## src/rtl/dcache_pkg.sv

```systemverilog
// rtl/dcache_pkg.sv - shared types and defaults for the data-cache controller
package dcache_pkg;

  typedef enum logic [1:0] {
    IDLE       = 2'd0,
    WRITE_BACK = 2'd1,
    FILL       = 2'd2,
    UPDATE     = 2'd3
  } state_t;

  localparam int WORDS_PER_LINE_DEF = 4;

endpackage

```

## src/rtl/beat_counter.sv

```systemverilog
// rtl/beat_counter.sv - beat index counter shared by write-back and fill bursts
module beat_counter #(
  parameter int N = 4,
  parameter int W = 2
) (
  input  logic         CLK,
  input  logic         RST,
  input  logic         inc,
  input  logic         clr,
  output logic [W-1:0] count,
  output logic         last
);

  assign last = (count == W'(N - 1));

  // clear wins so the final acked beat returns the counter to zero
  always_ff @(posedge CLK or posedge RST) begin
    if (RST) begin
      count <= '0;
    end else if (clr) begin
      count <= '0;
    end else if (inc) begin
      count <= count + W'(1);
    end
  end

endmodule

```

## src/rtl/dcache_ctrl_fsm.sv

```systemverilog
// rtl/dcache_ctrl_fsm.sv - data-cache hit/miss controller with multi-beat write-back and refill
module dcache_ctrl_fsm
  import dcache_pkg::*;
#(
  parameter int WORDS_PER_LINE = WORDS_PER_LINE_DEF,
  parameter int BEAT_W         = (WORDS_PER_LINE > 1) ? $clog2(WORDS_PER_LINE) : 1
) (
  input  logic              CLK,
  input  logic              RST,
  input  logic              cpu_rd,
  input  logic              cpu_wr,
  input  logic              hit,
  input  logic              dirty,
  input  logic              mem_ack,
  output logic              stall,
  output logic              cache_we,
  output logic              set_dirty,
  output logic              fill_we,
  output logic              tag_we,
  output logic              mem_rd,
  output logic              mem_wr,
  output logic [BEAT_W-1:0] beat_idx
);

  state_t              state;
  state_t              next_state;
  logic                req;
  logic                beat_ack;
  logic                last;
  logic [BEAT_W-1:0]   count;

  logic                stall_c;
  logic                cache_we_c;
  logic                set_dirty_c;
  logic                fill_we_c;
  logic                tag_we_c;
  logic                mem_rd_c;
  logic                mem_wr_c;
  logic [BEAT_W-1:0]   beat_idx_c;

  assign req      = cpu_rd | cpu_wr;
  assign beat_ack = mem_ack & ((state == WRITE_BACK) | (state == FILL));

  beat_counter #(
    .N (WORDS_PER_LINE),
    .W (BEAT_W)
  ) u_beat_counter (
    .CLK   (CLK),
    .RST   (RST),
    .inc   (beat_ack),
    .clr   (beat_ack & last),
    .count (count),
    .last  (last)
  );

  always_ff @(posedge CLK or posedge RST) begin
    if (RST) begin
      state <= IDLE;
    end else begin
      state <= next_state;
    end
  end

  always_comb begin
    next_state  = state;
    stall_c     = 1'b0;
    cache_we_c  = 1'b0;
    set_dirty_c = 1'b0;
    fill_we_c   = 1'b0;
    tag_we_c    = 1'b0;
    mem_rd_c    = 1'b0;
    mem_wr_c    = 1'b0;
    beat_idx_c  = '0;
    case (state)
      IDLE: begin
        if (req) begin
          if (hit) begin
            // a simultaneous load and store resolves as the store
            cache_we_c  = cpu_wr;
            set_dirty_c = cpu_wr;
          end else begin
            stall_c    = 1'b1;
            next_state = dirty ? WRITE_BACK : FILL;
          end
        end
      end
      WRITE_BACK: begin
        stall_c    = 1'b1;
        mem_wr_c   = 1'b1;
        beat_idx_c = count;
        if (mem_ack && last) begin
          next_state = FILL;
        end
      end
      FILL: begin
        stall_c    = 1'b1;
        mem_rd_c   = 1'b1;
        fill_we_c  = mem_ack;
        beat_idx_c = count;
        if (mem_ack && last) begin
          next_state = UPDATE;
        end
      end
      UPDATE: begin
        stall_c    = 1'b1;
        tag_we_c   = 1'b1;
        next_state = IDLE;
      end
      default: begin
        next_state = IDLE;
      end
    endcase
  end

  // Mealy terms would otherwise follow the CPU inputs while reset is held
  assign stall     = stall_c     & ~RST;
  assign cache_we  = cache_we_c  & ~RST;
  assign set_dirty = set_dirty_c & ~RST;
  assign fill_we   = fill_we_c   & ~RST;
  assign tag_we    = tag_we_c    & ~RST;
  assign mem_rd    = mem_rd_c    & ~RST;
  assign mem_wr    = mem_wr_c    & ~RST;
  assign beat_idx  = RST ? '0 : beat_idx_c;

endmodule

```

## config.mk

```make
export PLATFORM = asap7
export DESIGN_NAME = dcache_ctrl_fsm
export DESIGN_NICKNAME = d
export VERILOG_FILES = /design/src/rtl/dcache_pkg.sv /design/src/rtl/beat_counter.sv /design/src/rtl/dcache_ctrl_fsm.sv
export SDC_FILE = /design/constraint.sdc
export NUM_CORES = 1
export LEC_CHECK = 0
export BUFFER_PORTS_ARGS = -buffer_cell BUFx2_ASAP7_75t_R
export CAP_MARGIN = 25
export CORE_AREA = 1 1 5.1 5.3
export CORNER = WC
export CTS_CLUSTER_DIAMETER = 40
export DETAILED_ROUTE_END_ITERATION = 7
export DIE_AREA = 0 0 6.1 6.3
export GPL_TIMING_DRIVEN = 0
export SYNTH_ARGS = -nofsm -noshare
export SYNTH_HDL_FRONTEND = slang
export SYNTH_SLANG_ARGS = --single-unit
```

## constraint.sdc

```tcl
# times in ps, capacitances in fF
create_clock -name CLK -period 380 [get_ports CLK]
set_clock_uncertainty 5 [all_clocks]
set_input_delay 0 -clock CLK [delete_from_list [all_inputs] [get_ports CLK]]
set_output_delay 0 -clock CLK [all_outputs]
set_load 10 [all_outputs]
```

==> impl_summary.txt, run 1 <==
----------------------------------------------------
[Yosys]
  Cell types with the largest area share after synthesis ... DFFASRHQNx1 30%, AND3x1 8.7%, BUFx6f 8.7%, INVx1 6.1%, AO31x2 4.7%
  Leading area contributor after synthesis ... DFFASRHQNx1
  Number of instances in the synthesized netlist ... 41
  Register bit count reported by yosys ... 4
  Share of Yosys cell area claimed by the top area cell type ... 30.3%
  Most frequent cells after synthesis ... 7 x INVx1, 5 x AND3x1, 4 x DFFASRHQNx1
  Synthesized area per cell ... around 0.12 um2
  Prevailing post-synth register cell ... DFFASRHQNx1
  Combined area of all synthesized cells ... 5.00 um2
  Library cells used by synthesis ... 23
  Synthesis warning total ... 1
  Proportion of synthesized chip area in sequential cells ... 30.3%
  Fraction of synthesis flops using an asynchronous set or reset pin ... 100%
  Most numerous cell in the Yosys netlist ... INVx1

[Place]
  Final HPWL DP ... ~80 um
  Number of I/O port buffers ... 15
  Routability-driven placement congestion ratio ... about 0.48
  Worst slack at placement ... about 83 ps

[Power and ir drop]
  Share of total power in combinational logic ... a little under three quarters
  Internal Dissipation ... 0.0580 mW
  Switching share of total power ... 47.3%
  Leakage power total ... 78.6 nW
  Clock group share of total power ... 8.8%
  Switching power ... 0.0521 mW
  Power per cell area ... 14,600 mW/mm2
  Maximum ir drop on the vdd rail ... 3840 uV
  Power share of the sequential group ... 19.7%

[Setup path]
  Maximum net fanout on the critical path ... 8
  Startpoint of the most critical register-to-register path ... state[1]$_DFFE_PP0P_
  Worst setup path startpoint ... state[1]$_DFFE_PP0P_
  Crit end category ... output port
  Kind of critical path ... reg2out
  Number of cell instances on the worst register-to-register path ... 5
  Destination of the worst register-to-register timing path ... state[0]$_DFFE_PP0P_
  Startpoint type of the worst setup path ... register
  Data arrival time of the critical path ... 322 ps
  Crit path required time ... 375 ps
  Register-to-register setup slack ... 83 ps

[Global route]
  Maximum number of pins on one net before global-route repair ... 11
  Number of global-route vias before repair ... between 400 and 500
  Aggregate global-route resource usage ... 3.50%
  First-pass GRT wire length ... between 150 and 200 um
  Overflow left after global routing ... 0

[Floorplan]
  Row cnt ... 15
  Area of the core ... 16.4 um2
  Die ar. ... 38.4 um2
  Die width ... 6.10 um
  Initial Util ... 30.5%
  I/O pins ... 16
  Height of the chip ... 6.30 um

[STA]
  Final Hold Viols ... 0
  Minimum clock period ... around 330 ps
  Count of endpoints failing setup in the final report ... 0
  Remaining max-slew budget at the tightest pin ... 74.2%
  Worst hold margin ... 12.0 ps
  Timing-limited maximum frequency ... 3060 MHz
  Post-Route Setup TNS ... 0 ps
  Measured slew at the worst slew-check pin ... 82.5 ps
  Unrepaired setup endpoints after global routing ... false
  Pins Over Slew Limit ... 0
  Final worst-path setup slack ... 53.0 ps
  Period utilisation layout ... between 80% and 90%

[Clock tree]
  Clk slew on worst S/H paths ... about 14 ps
  CTS max path bufs ... 2
  Root buffer cell ... BUFx2
  Total number of H-tree levels ... 1
  CTS tree ... built
  Worst-Skew Late Latency ... 50 ps
  Number of sinks on the clock net ... 4
  TritonCTS Buffers ... 3
  Post-CTS Repair Setup Buffers ... 0

[Final layout]
  Synthesis-to-finish area growth ... 50.7%
  Final Net Count ... 74
  Total of fill cells in the finished design ... roughly 100
  Ratio of cells with drive above 1 in the final layout ... 50.8%
  Antenna fix cells ... 0

[Min path]
  WHS Endpoint ... state[1]$_DFFE_PP0P_
  Count of cells along the worst hold path ... 4
  Critical hold path startpoint ... hit
  Hold WC Path Type ... in2reg

[Detailed routing]
  Average wire per cell in the routed design ... 1.00 um
  Iteration-0 DRC count of the detailed router ... 8
  Number of routed nets with antenna violations ... 0
  Routed wire length ... about 95 um
  Number of iterations in the first detailed-routing pass ... 2
  DRC errors left ... 0
  Number of vias in the routed layout ... slightly above 400
  Vias per cell ... 4.29

[Job]
  Maxcap violations ... 0

[Run status]
  Status ... complete, no violations

----------------------------------------------------
## area by class of cell
cell class,instances,area (um2),share of cell area [%]
Buffer,4,0.510,6.77
Inverter,8,0.365,4.84
Timing Repair Buffer,18,1.31,17.4
Tap cell,30,0.875,11.6
Multi-Input combinational cell,24,2.57,34.0
Sequential cell,4,1.52,20.1
Tie cell,4,0.175,2.32
Clock buffer,3,0.219,2.90
## worst max-delay path, stage by stage, from the launching register on
cell and delay, ps:
DFFASRHQNx1 89, BUFx6f 39, NAND2x1 29, AO21x1 29, AND2x2 28, BUFx2 56
## layer usage
metal / vias to the layer above / track usage, % / wire (um)
M3: 22 / 5.61 / 42
M4: 9 / 3.33 / 11
M7: - / 0 / 0
M1: 172 / - / -
M6: 0 / 0 / 0
M2: 205 / 6.58 / 34
M5: 0 / 2.18 / 8
## cells in the final DEF (no fill, tap or decap), drive strengths merged
cell type and count:
XOR2 1, AND2 2, NAND2 1, NOR2 2, AO21 2, DFFASRHQN 4, AND3 6, TIEHI 4
AND5 1, AND4 1, XNOR2 1, INV 8, OR3 1, OR2 1, AO31 1, OA21 1
OA211 1, BUF 25, AOI21 1, OR4 1
## flip-flops by register name (all words and copies together), names as in the netlist
signal and cells:
state 2, u_beat_counter.count 2
## how the worst max path moves through the flow
stage | endpoint | slack [ps] | cells after the start
after global routing | stall | 43 | 5
after detailed placement | state[0]$_DFFE_PP0P_ | 83 | 5
final | stall | 53 | 5
after CTS | stall | 52 | 5
after floorplan | fill_we | 49 | 4
after global placement | state[0]$_DFFE_PP0P_ | 82 | 5
## stage by stage
| step | area [um2] | std cells | power [mW] | util [%] |
|---|---|---|---|---|
| 2_1_floorplan | 5.13 | 44 | 0.0900 | - |
| 3_3_place_gp | 7.10 | 89 | 0.101 | 43.3 |
| 3_5_place_dp | 7.10 | 89 | 0.101 | 43.3 |
| 4_1_cts | 7.54 | 95 | 0.111 | 46.0 |
| 5_1_grt | 7.54 | 95 | 0.115 | 46.0 |
| 6_report | 7.54 | 95 | 0.110 | 46.0 |
## logic make-up (layout without fill, tap and decap cells)
family,Yosys count,in the layout,synth area share (%)
other,1,4,0.875
xor gates and xnor gates,2,2,7.00
DFF,4,4,30.3
buffers and inverters,12,33,17.5
AOI/OAI and AO/OA,6,6,14.9
and+or+nand+nor,16,16,29.4
## timing repair
action	in CTS	in global routing
hold endpoints to repair	5	0
resized for setup	0	0
hold buffers	3	0
## power groups by stage
stage	logic [mW]	clock network (mW)	registers, mW
after floorplan	0.0686	0	0.0215
after global placement	0.0788	0	0.0219
after detailed placement	0.0790	0	0.0220
after CTS	0.0795	0.00985	0.0218
after global routing	0.0821	0.0103	0.0222
final	0.0788	0.00972	0.0217
Power figures use the tool's default switching activity.
==> run 2, diff against run 1 <==
--- a/config.mk
+++ b/config.mk
@@ -13,6 +13,8 @@
 export DETAILED_ROUTE_END_ITERATION = 7
 export DIE_AREA = 0 0 6.1 6.3
 export GPL_TIMING_DRIVEN = 0
+export PLACE_DENSITY_LB_ADDON = 0.3
+export SETUP_SLACK_MARGIN = 30.0
 export SYNTH_ARGS = -nofsm -noshare
 export SYNTH_HDL_FRONTEND = slang
 export SYNTH_SLANG_ARGS = --single-unit
==> run 2 against run 1 <==
Combinational power about the same. Sequential share of layout area unchanged. Power increased by 0.46%. Worst hold slack got worse by 0.44 ps.
==> impl_summary.txt, run 2 (synthesis gave the netlist of run 1 again) <==
----------------------------------------------------
[Floorplan]
  I/O pins ... 16 (unchanged)
  Initial Util ... 30.5% (unchanged)
  Area of the core ... 16.4 um2 (unchanged)
  Die ar. ... 38.4 um2 (unchanged)
  Height of the chip ... 6.30 um (unchanged)
  Row cnt ... 15 (unchanged)
  Die width ... 6.10 um (unchanged)

[Power and ir drop]
  Sum of internal, switching and leakage power ... 0.111 mW (+0.46%)
  Maximum ir drop on the vdd rail ... 3670 uV (-4.4%)
  Internal Dissipation ... 0.0580 mW (about the same)
  Clock group share of total power ... 9.0% (+0.2 points)
  Leakage power total ... 78.6 nW (unchanged)
  Power per cell area ... 14,700 mW/mm2 (+0.46%)
  Power share of the sequential group ... 19.6% (about the same)
  Switching power ... 0.0526 mW (+0.97%)
  Switching share of total power ... 47.5% (+0.24 points)
  Share of total power in combinational logic ... 71.4% (about the same)

[Detailed routing]
  Vias per cell ... 4.34 (+0.98%)
  Iteration-0 DRC count of the detailed router ... 16 (+8)
  Number of iterations in the first detailed-routing pass ... 2 (unchanged)
  Number of vias in the routed layout ... 412 (+0.98%)
  Routed wire length ... 99 um (+4.2%)
  Average wire per cell in the routed design ... 1.04 um (+4.2%)
  DRC errors left ... 0 (unchanged)
  Number of routed nets with antenna violations ... 0 (unchanged)

[Job]
  Maxcap violations ... 0 (unchanged)

[Setup path]
  Register-to-register setup slack ... 81 ps (-2 ps)
  Gate family responsible for the most delay along the worst path ... buffers and inverters
  Maximum net fanout on the critical path ... 8 (unchanged)
  Crit end category ... output port
  Startpoint type of the worst setup path ... register
  Startpoint of the most critical register-to-register path ... state[1]$_DFFE_PP0P_
  Crit path required time ... 375 ps (about the same)
  Worst Path Buf+Inv ... 2 (unchanged)
  Sequence of cells on the critical path ... BUFx6f > NAND2x1 > AO21x1 > AND2x2 > BUFx2
  Kind of critical path ... reg2out
  Largest stage delay, worst path ... 90 ps (about the same)
  Destination of the worst register-to-register timing path ... state[0]$_DFFE_PP0P_
  Number of cell instances on the worst register-to-register path ... 5 (unchanged)
  Data arrival time of the critical path ... 324 ps (+2 ps)
  Slowest-stage cell, CP ... DFFASRHQNx1

[Clock tree]
  Worst-Skew Late Latency ... 50 ps (about the same)
  CTS max path bufs ... 2 (unchanged)
  TritonCTS Buffers ... 3 (unchanged)
  Number of sinks on the clock net ... 4 (unchanged)
  Total number of H-tree levels ... 1 (unchanged)
  Clk slew on worst S/H paths ... 15 ps (about the same)
  CTS tree ... built
  Root buffer cell ... BUFx2

[STA]
  Timing-limited maximum frequency ... 3040 MHz (-0.70%)
  Post-Route Setup TNS ... 0 ps (unchanged)
  Pins Over Slew Limit ... 0 (unchanged)
  Measured slew at the worst slew-check pin ... 81.5 ps (-0.946 ps)
  Count of endpoints failing setup in the final report ... 0 (unchanged)
  Minimum clock period ... 329 ps (+2.31 ps)
  Final Hold Viols ... 0 (unchanged)
  Remaining max-slew budget at the tightest pin ... 74.5% (+0.30 points)
  Unrepaired setup endpoints after global routing ... false
  Period utilisation layout ... 86.7% (+0.61 points)

[Final layout]
  Final Net Count ... 74 (unchanged)
  Top flop regs ... state x2, u_beat_counter.count x2
  Antenna fix cells ... 0 (unchanged)
  Commonest cells after routing, fill and taps aside ... 22 x BUFx2, 7 x INVx1, 5 x AND3x1
  Ratio of cells with drive above 1 in the final layout ... 50.8% (unchanged)
  Synthesis-to-finish area growth ... 50.7% (unchanged)
  Most common library cell in the layout ignoring fill and taps ... BUFx2

[Global route]
  First-pass GRT wire length ... 165 um (+0.61%)
  Aggregate global-route resource usage ... 3.53% (+0.023 points)
  Overflow left after global routing ... 0 (unchanged)
  Maximum number of pins on one net before global-route repair ... 11 (unchanged)
  Number of global-route vias before repair ... 403 (-0.98%)

[Min path]
  Hold WC Path Type ... in2async

[Place]
  Routability-driven placement congestion ratio ... 0.495 (+3.7%)
  Number of I/O port buffers ... 15 (unchanged)
  Final HPWL DP ... 80.4 um (+3.5%)

[Run status]
  Status ... complete, no violations

----------------------------------------------------
run 2: layout make-up:
| type | count | area (um2) |
|---|---|---|
| tie | 4 | 0.175 |
| multi-input combinational | 24 | 2.57 |
| inverter | 8 | 0.365 |
| tap | 30 | 0.875 |
| buffer | 4 | 0.510 |
| sequential | 4 | 1.52 |
| clock buffer | 3 | 0.219 |
| fill | 100 | 8.86 |
| timing repair buffer | 18 | 1.31 |
run 2: how the worst max path moves through the flow:
stage / cells after the start / endpoint / start / slack, ps
finish: 5 / stall / state[1]$_DFFE_PP0P_ / 51
global placement: 5 / state[0]$_DFFE_PP0P_ / state[1]$_DFFE_PP0P_ / 83
CTS: 5 / stall / state[1]$_DFFE_PP0P_ / 49
floorplan: 4 / fill_we / state[1]$_DFFE_PP0P_ / 49
global route: 5 / stall / state[1]$_DFFE_PP0P_ / 40
detailed placement: 5 / state[0]$_DFFE_PP0P_ / state[1]$_DFFE_PP0P_ / 80
run 2: layer usage:
metal / vias up / wire (um) / track usage [%]
M7: - / 0 / 0
M6: 0 / 0 / 0
M5: 0 / 6 / 1.96
M4: 12 / 13 / 2.98
M3: 26 / 45 / 6.35
M2: 200 / 33 / 6.31
M1: 174 / - / -
run 2: per-stage QoR:
step	hold slack [ps]	setup WS [ps]	instances	instance area, um2	utilization [%]
after floorplan	-21.1	48.9	44	5.13	-
after global placement	12.8	83.2	89	7.10	43.3
after detailed placement	13.3	79.9	89	7.10	43.3
after CTS	11.8	48.6	95	7.54	46.0
after global routing	10.8	40.3	95	7.54	46.0
final	11.6	50.7	95	7.54	46.0
run 2: repair_timing:
action,in CTS,in global routing
setup buffers,0,0
resized for setup,0,0
endpoints found under the hold margin,5,0
hold buffers,3,0
run 2: power groups by stage:
stage	Combinational [mW]	Clock (mW)	Sequential, mW
after floorplan	0.0686	0	0.0215
after detailed placement	0.0791	0	0.0219
final	0.0791	0.00999	0.0216
after CTS	0.0797	0.0101	0.0217
after global placement	0.0787	0	0.0218
after global routing	0.0821	0.0108	0.0220
run 2: worst reg2reg max path, delay by kind of cell, from the launching register on:
family,cells,stage delay (ps)
flops,1,90
simple gates,1,30
compound gates,2,83
buf+inv,2,63
==> run 3, diff against run 2 <==
--- a/config.mk
+++ b/config.mk
@@ -15,6 +15,9 @@
 export GPL_TIMING_DRIVEN = 0
 export PLACE_DENSITY_LB_ADDON = 0.3
 export SETUP_SLACK_MARGIN = 30.0
+export SLEW_MARGIN = 0
 export SYNTH_ARGS = -nofsm -noshare
 export SYNTH_HDL_FRONTEND = slang
+export SYNTH_HIERARCHICAL = 1
+export SYNTH_MINIMUM_KEEP_SIZE = 0
 export SYNTH_SLANG_ARGS = --single-unit
==> run 3 against run 2 <==
Clock-buffer cell count stayed put. Synthesized cell count is 9.8% higher. Via count is 4.6% higher. Largest power group unchanged. Clock power is 3.5% lower. Non-clock buffer count is 2 lower. Area after synthesis is 5.2% higher. Critical path type unchanged. Worst setup slack better by 2.8 ps. Critical path depth is 1 lower. Combinational power is 3% lower. Maximum frequency is 0.87% higher.
==> impl_summary.txt, run 3 <==
----------------------------------------------------
[Floorplan]
  Initial Util ... 32.1% (+1.6 points)
  Height of the chip ... 6.30 um (unchanged)
  Row cnt ... 15 (unchanged)
  Area of the core ... 16.4 um2 (unchanged)
  Die width ... 6.10 um (unchanged)
  I/O pins ... 16 (unchanged)
  Die ar. ... 38.4 um2 (unchanged)

[Power and ir drop]
  Clock group share of total power ... 8.8% (-0.2 points)
  Maximum ir drop on the vdd rail ... 3580 uV (-2.5%)
  Share of total power in combinational logic ... 70.6% (-0.8 points)
  Internal Dissipation ... 0.0567 mW (-2.2%)
  Switching share of total power ... 48.0% (+0.42 points)
  Leakage power total ... 86.8 nW (+10%)
  Power per cell area ... 13,900 mW/mm2 (-5.1%)
  Power share of the sequential group ... 20.5% (+0.9 points)
  Switching power ... 0.0523 mW (-0.56%)

[STA]
  Count of endpoints failing setup in the final report ... 0 (unchanged)
  Unrepaired setup endpoints after global routing ... false
  Remaining max-slew budget at the tightest pin ... 74.4% (-0.083 points)
  Measured slew at the worst slew-check pin ... 81.8 ps (+0.266 ps)
  Minimum clock period ... 326 ps (-2.84 ps)
  Period utilisation layout ... 85.9% (-0.75 points)
  Post-Route Setup TNS ... 0 ps (unchanged)
  Timing-limited maximum frequency ... 3060 MHz (+0.87%)
  Final Hold Viols ... 0 (unchanged)
  Pins Over Slew Limit ... 0 (unchanged)

[Final layout]
  Ratio of cells with drive above 1 in the final layout ... 55.9% (+5.1 points)
  Most common library cell in the layout ignoring fill and taps ... BUFx2
  Commonest cells after routing, fill and taps aside ... 21 x BUFx2, 5 x INVx1
  Top flop regs ... state x2, u_beat_counter/count x2
  Final instance count without filler cells ... 98 (+3.2%)
  Synthesis-to-finish area growth ... 48.8%
  Final Net Count ... 77 (+4.1%)
  Antenna fix cells ... 0 (unchanged)

[Place]
  Total placed cells including tap cells ... 92 (+3.4%)
  Routability-driven placement congestion ratio ... 0.458 (-7.4%)
  Final HPWL DP ... 78.9 um (-1.9%)
  Number of I/O port buffers ... 15 (unchanged)

[Global route]
  Overflow left after global routing ... 0 (unchanged)
  Aggregate global-route resource usage ... 3.33% (-0.20 points)
  Number of global-route vias before repair ... 441 (+9.4%)
  Maximum number of pins on one net before global-route repair ... 9 (-2)
  First-pass GRT wire length ... 163 um (-1.2%)

[Setup path]
  Kind of critical path ... reg2out
  Largest stage delay, worst path ... 84 ps (-6 ps)
  Crit path required time ... 375 ps (about the same)
  Sequence of cells on the critical path ... BUFx6f > AND5x1 > BUFx2 > BUFx2
  Startpoint type of the worst setup path ... register
  Data arrival time of the critical path ... 321 ps (-3 ps)
  Slowest-stage cell, CP ... DFFASRHQNx1
  Crit end category ... output port
  Most frequent cell on the critical path ... BUFx2
  Maximum net fanout on the critical path ... 7 (-1)

[Yosys]
  Library cells used by synthesis ... 22 (-4.3%)
  Register bit count reported by yosys ... 4 (unchanged)
  Proportion of synthesized chip area in sequential cells ... 28.8% (-1.5 points)
  Synthesis warning total ... 33 (+32)
  Cell types with the largest area share after synthesis ... DFFASRHQNx1 29%, AND3x1 6.6%, AND3x2 5.8%, AO21x1 5.0%, NOR2x1 5.0%
  Share of Yosys cell area claimed by the top area cell type ... 28.8% (-1.5 points)
  Number of instances in the synthesized netlist ... 45 (+9.8%)
  Prevailing post-synth register cell ... DFFASRHQNx1
  Fraction of synthesis flops using an asynchronous set or reset pin ... 100% (unchanged)
  Most frequent cells after synthesis ... 5 x INVx1, 4 x AND3x1, 4 x DFFASRHQNx1, 4 x INVx2
  Leading area contributor after synthesis ... DFFASRHQNx1
  Most numerous cell in the Yosys netlist ... INVx1
  Combined area of all synthesized cells ... 5.26 um2 (+5.2%)
  Synthesized area per cell ... 0.117 um2 (-4.1%)

[Run status]
  Status ... complete, no violations

[Detailed routing]
  Routed wire length ... 95 um (-4.0%)
  Vias per cell ... 4.40 (+1.4%)
  Number of routed nets with antenna violations ... 0 (unchanged)
  DRC errors left ... 0 (unchanged)
  Number of vias in the routed layout ... 431 (+4.6%)
  Average wire per cell in the routed design ... 0.969 um (-7.0%)
  Iteration-0 DRC count of the detailed router ... 11 (-5)
  Number of iterations in the first detailed-routing pass ... 2 (unchanged)

[Clock tree]
  Root buffer cell ... BUFx2
  Clk slew on worst S/H paths ... 14 ps (about the same)
  CTS max path bufs ... 2 (unchanged)
  Total number of H-tree levels ... 1 (unchanged)
  TritonCTS Buffers ... 3 (unchanged)
  CTS tree ... built
  Worst-Skew Late Latency ... 49 ps (-2 ps)
  Number of sinks on the clock net ... 4 (unchanged)

[Min path]
  Hold WC Path Type ... in2reg

[Job]
  Maxcap violations ... 0 (unchanged)

----------------------------------------------------
## run 3: worst max-delay path, delay by kind of cell, from the launching register on
family / cells / cell delay [ps]
buffers and inverters: 3 / 122
flip-flops: 1 / 84
AND/OR/NAND/NOR: 1 / 65
## run 3: repair_timing
item / in CTS / in global routing
resized for setup: 0 / 0
setup buffers: 1 / 0
endpoints found under the setup margin: 3 / 0
endpoints found under the hold margin: 4 / 0
hold buffers: 2 / 0
## run 3: kinds of logic (layout without fill, tap and decap cells)
family / Yosys count / count (layout) / share of synthesized area, %
AOI/OAI and AO/OA: 7 / 7 / 14.1
and+or+nand+nor: 19 / 19 / 36.3
other: 2 / 4 / 1.66
DFF: 4 / 4 / 28.8
xor gates and xnor gates: 2 / 2 / 6.37
buffers and inverters: 11 / 32 / 12.7
## run 3: final timing paths
| path | start | end | slack [ps] | cells past startpoint |
|---|---|---|---|---|
| min in group asynchronous | RST | u_beat_counter/count[1]$_DFFE_PP0P_ | 9 | 4 |
| worst max-delay path | state[1]$_DFFE_PP0P_ | set_dirty | 54 | 4 |
| worst max register to register | state[0]$_DFFE_PP0P_ | u_beat_counter/count[1]$_DFFE_PP0P_ | 55 | 6 |
| max in group asynchronous | RST | state[1]$_DFFE_PP0P_ | 337 | 4 |
| worst min register to register | u_beat_counter/count[1]$_DFFE_PP0P_ | u_beat_counter/count[1]$_DFFE_PP0P_ | 115 | 2 |
| worst min-delay path | dirty | state[0]$_DFFE_PP0P_ | 8 | 3 |
## run 3: stage by stage
| step | hold WS (ps) | instance area [um2] | utilization (%) | power (mW) | worst slack, ps |
|---|---|---|---|---|---|
| finish | 7.59 | 7.83 | 47.7 | 0.109 | 53.6 |
| detailed placement | 9.34 | 7.32 | 44.6 | 0.0965 | 28.9 |
| floorplan | -24.2 | 5.35 | - | 0.0861 | 33.0 |
| CTS | 7.42 | 7.83 | 47.7 | 0.110 | 53.3 |
| global placement | 9.22 | 7.32 | 44.6 | 0.0961 | 31.4 |
| global route | 8.87 | 7.83 | 47.7 | 0.113 | 43.7 |
## run 3: area by class of cell
cell class | count | area, um2
multi-input combinational | 28 | 2.99
fill | 117 | 8.57
tap | 30 | 0.875
sequential | 4 | 1.52
buffer | 2 | 0.219
tie | 4 | 0.175
timing repair buffer | 18 | 1.39
inverter | 9 | 0.452
clock buffer | 3 | 0.219
## run 3: power by group through the flow
stage,clock (mW),sequential [mW],combinational [mW]
6_report,0.00964,0.0224,0.0771
5_1_grt,0.0100,0.0228,0.0800
4_1_cts,0.00969,0.0224,0.0778
3_5_place_dp,0,0.0254,0.0711
3_3_place_gp,0,0.0253,0.0708
2_1_floorplan,0,0.0243,0.0618
## run 3: layer usage
metal / global-route usage (%) / part of all wire [%] / vias up / wire (um)
M2: 6.27 / 34 / 220 / 32
M1: - / - / 184 / -
M5: 2.94 / 8.4 / 0 / 8
M4: 1.26 / 9.5 / 9 / 9
M6: 0 / 0 / 0 / 0
M7: 0 / 0 / - / 0
M3: 6.02 / 46 / 18 / 44
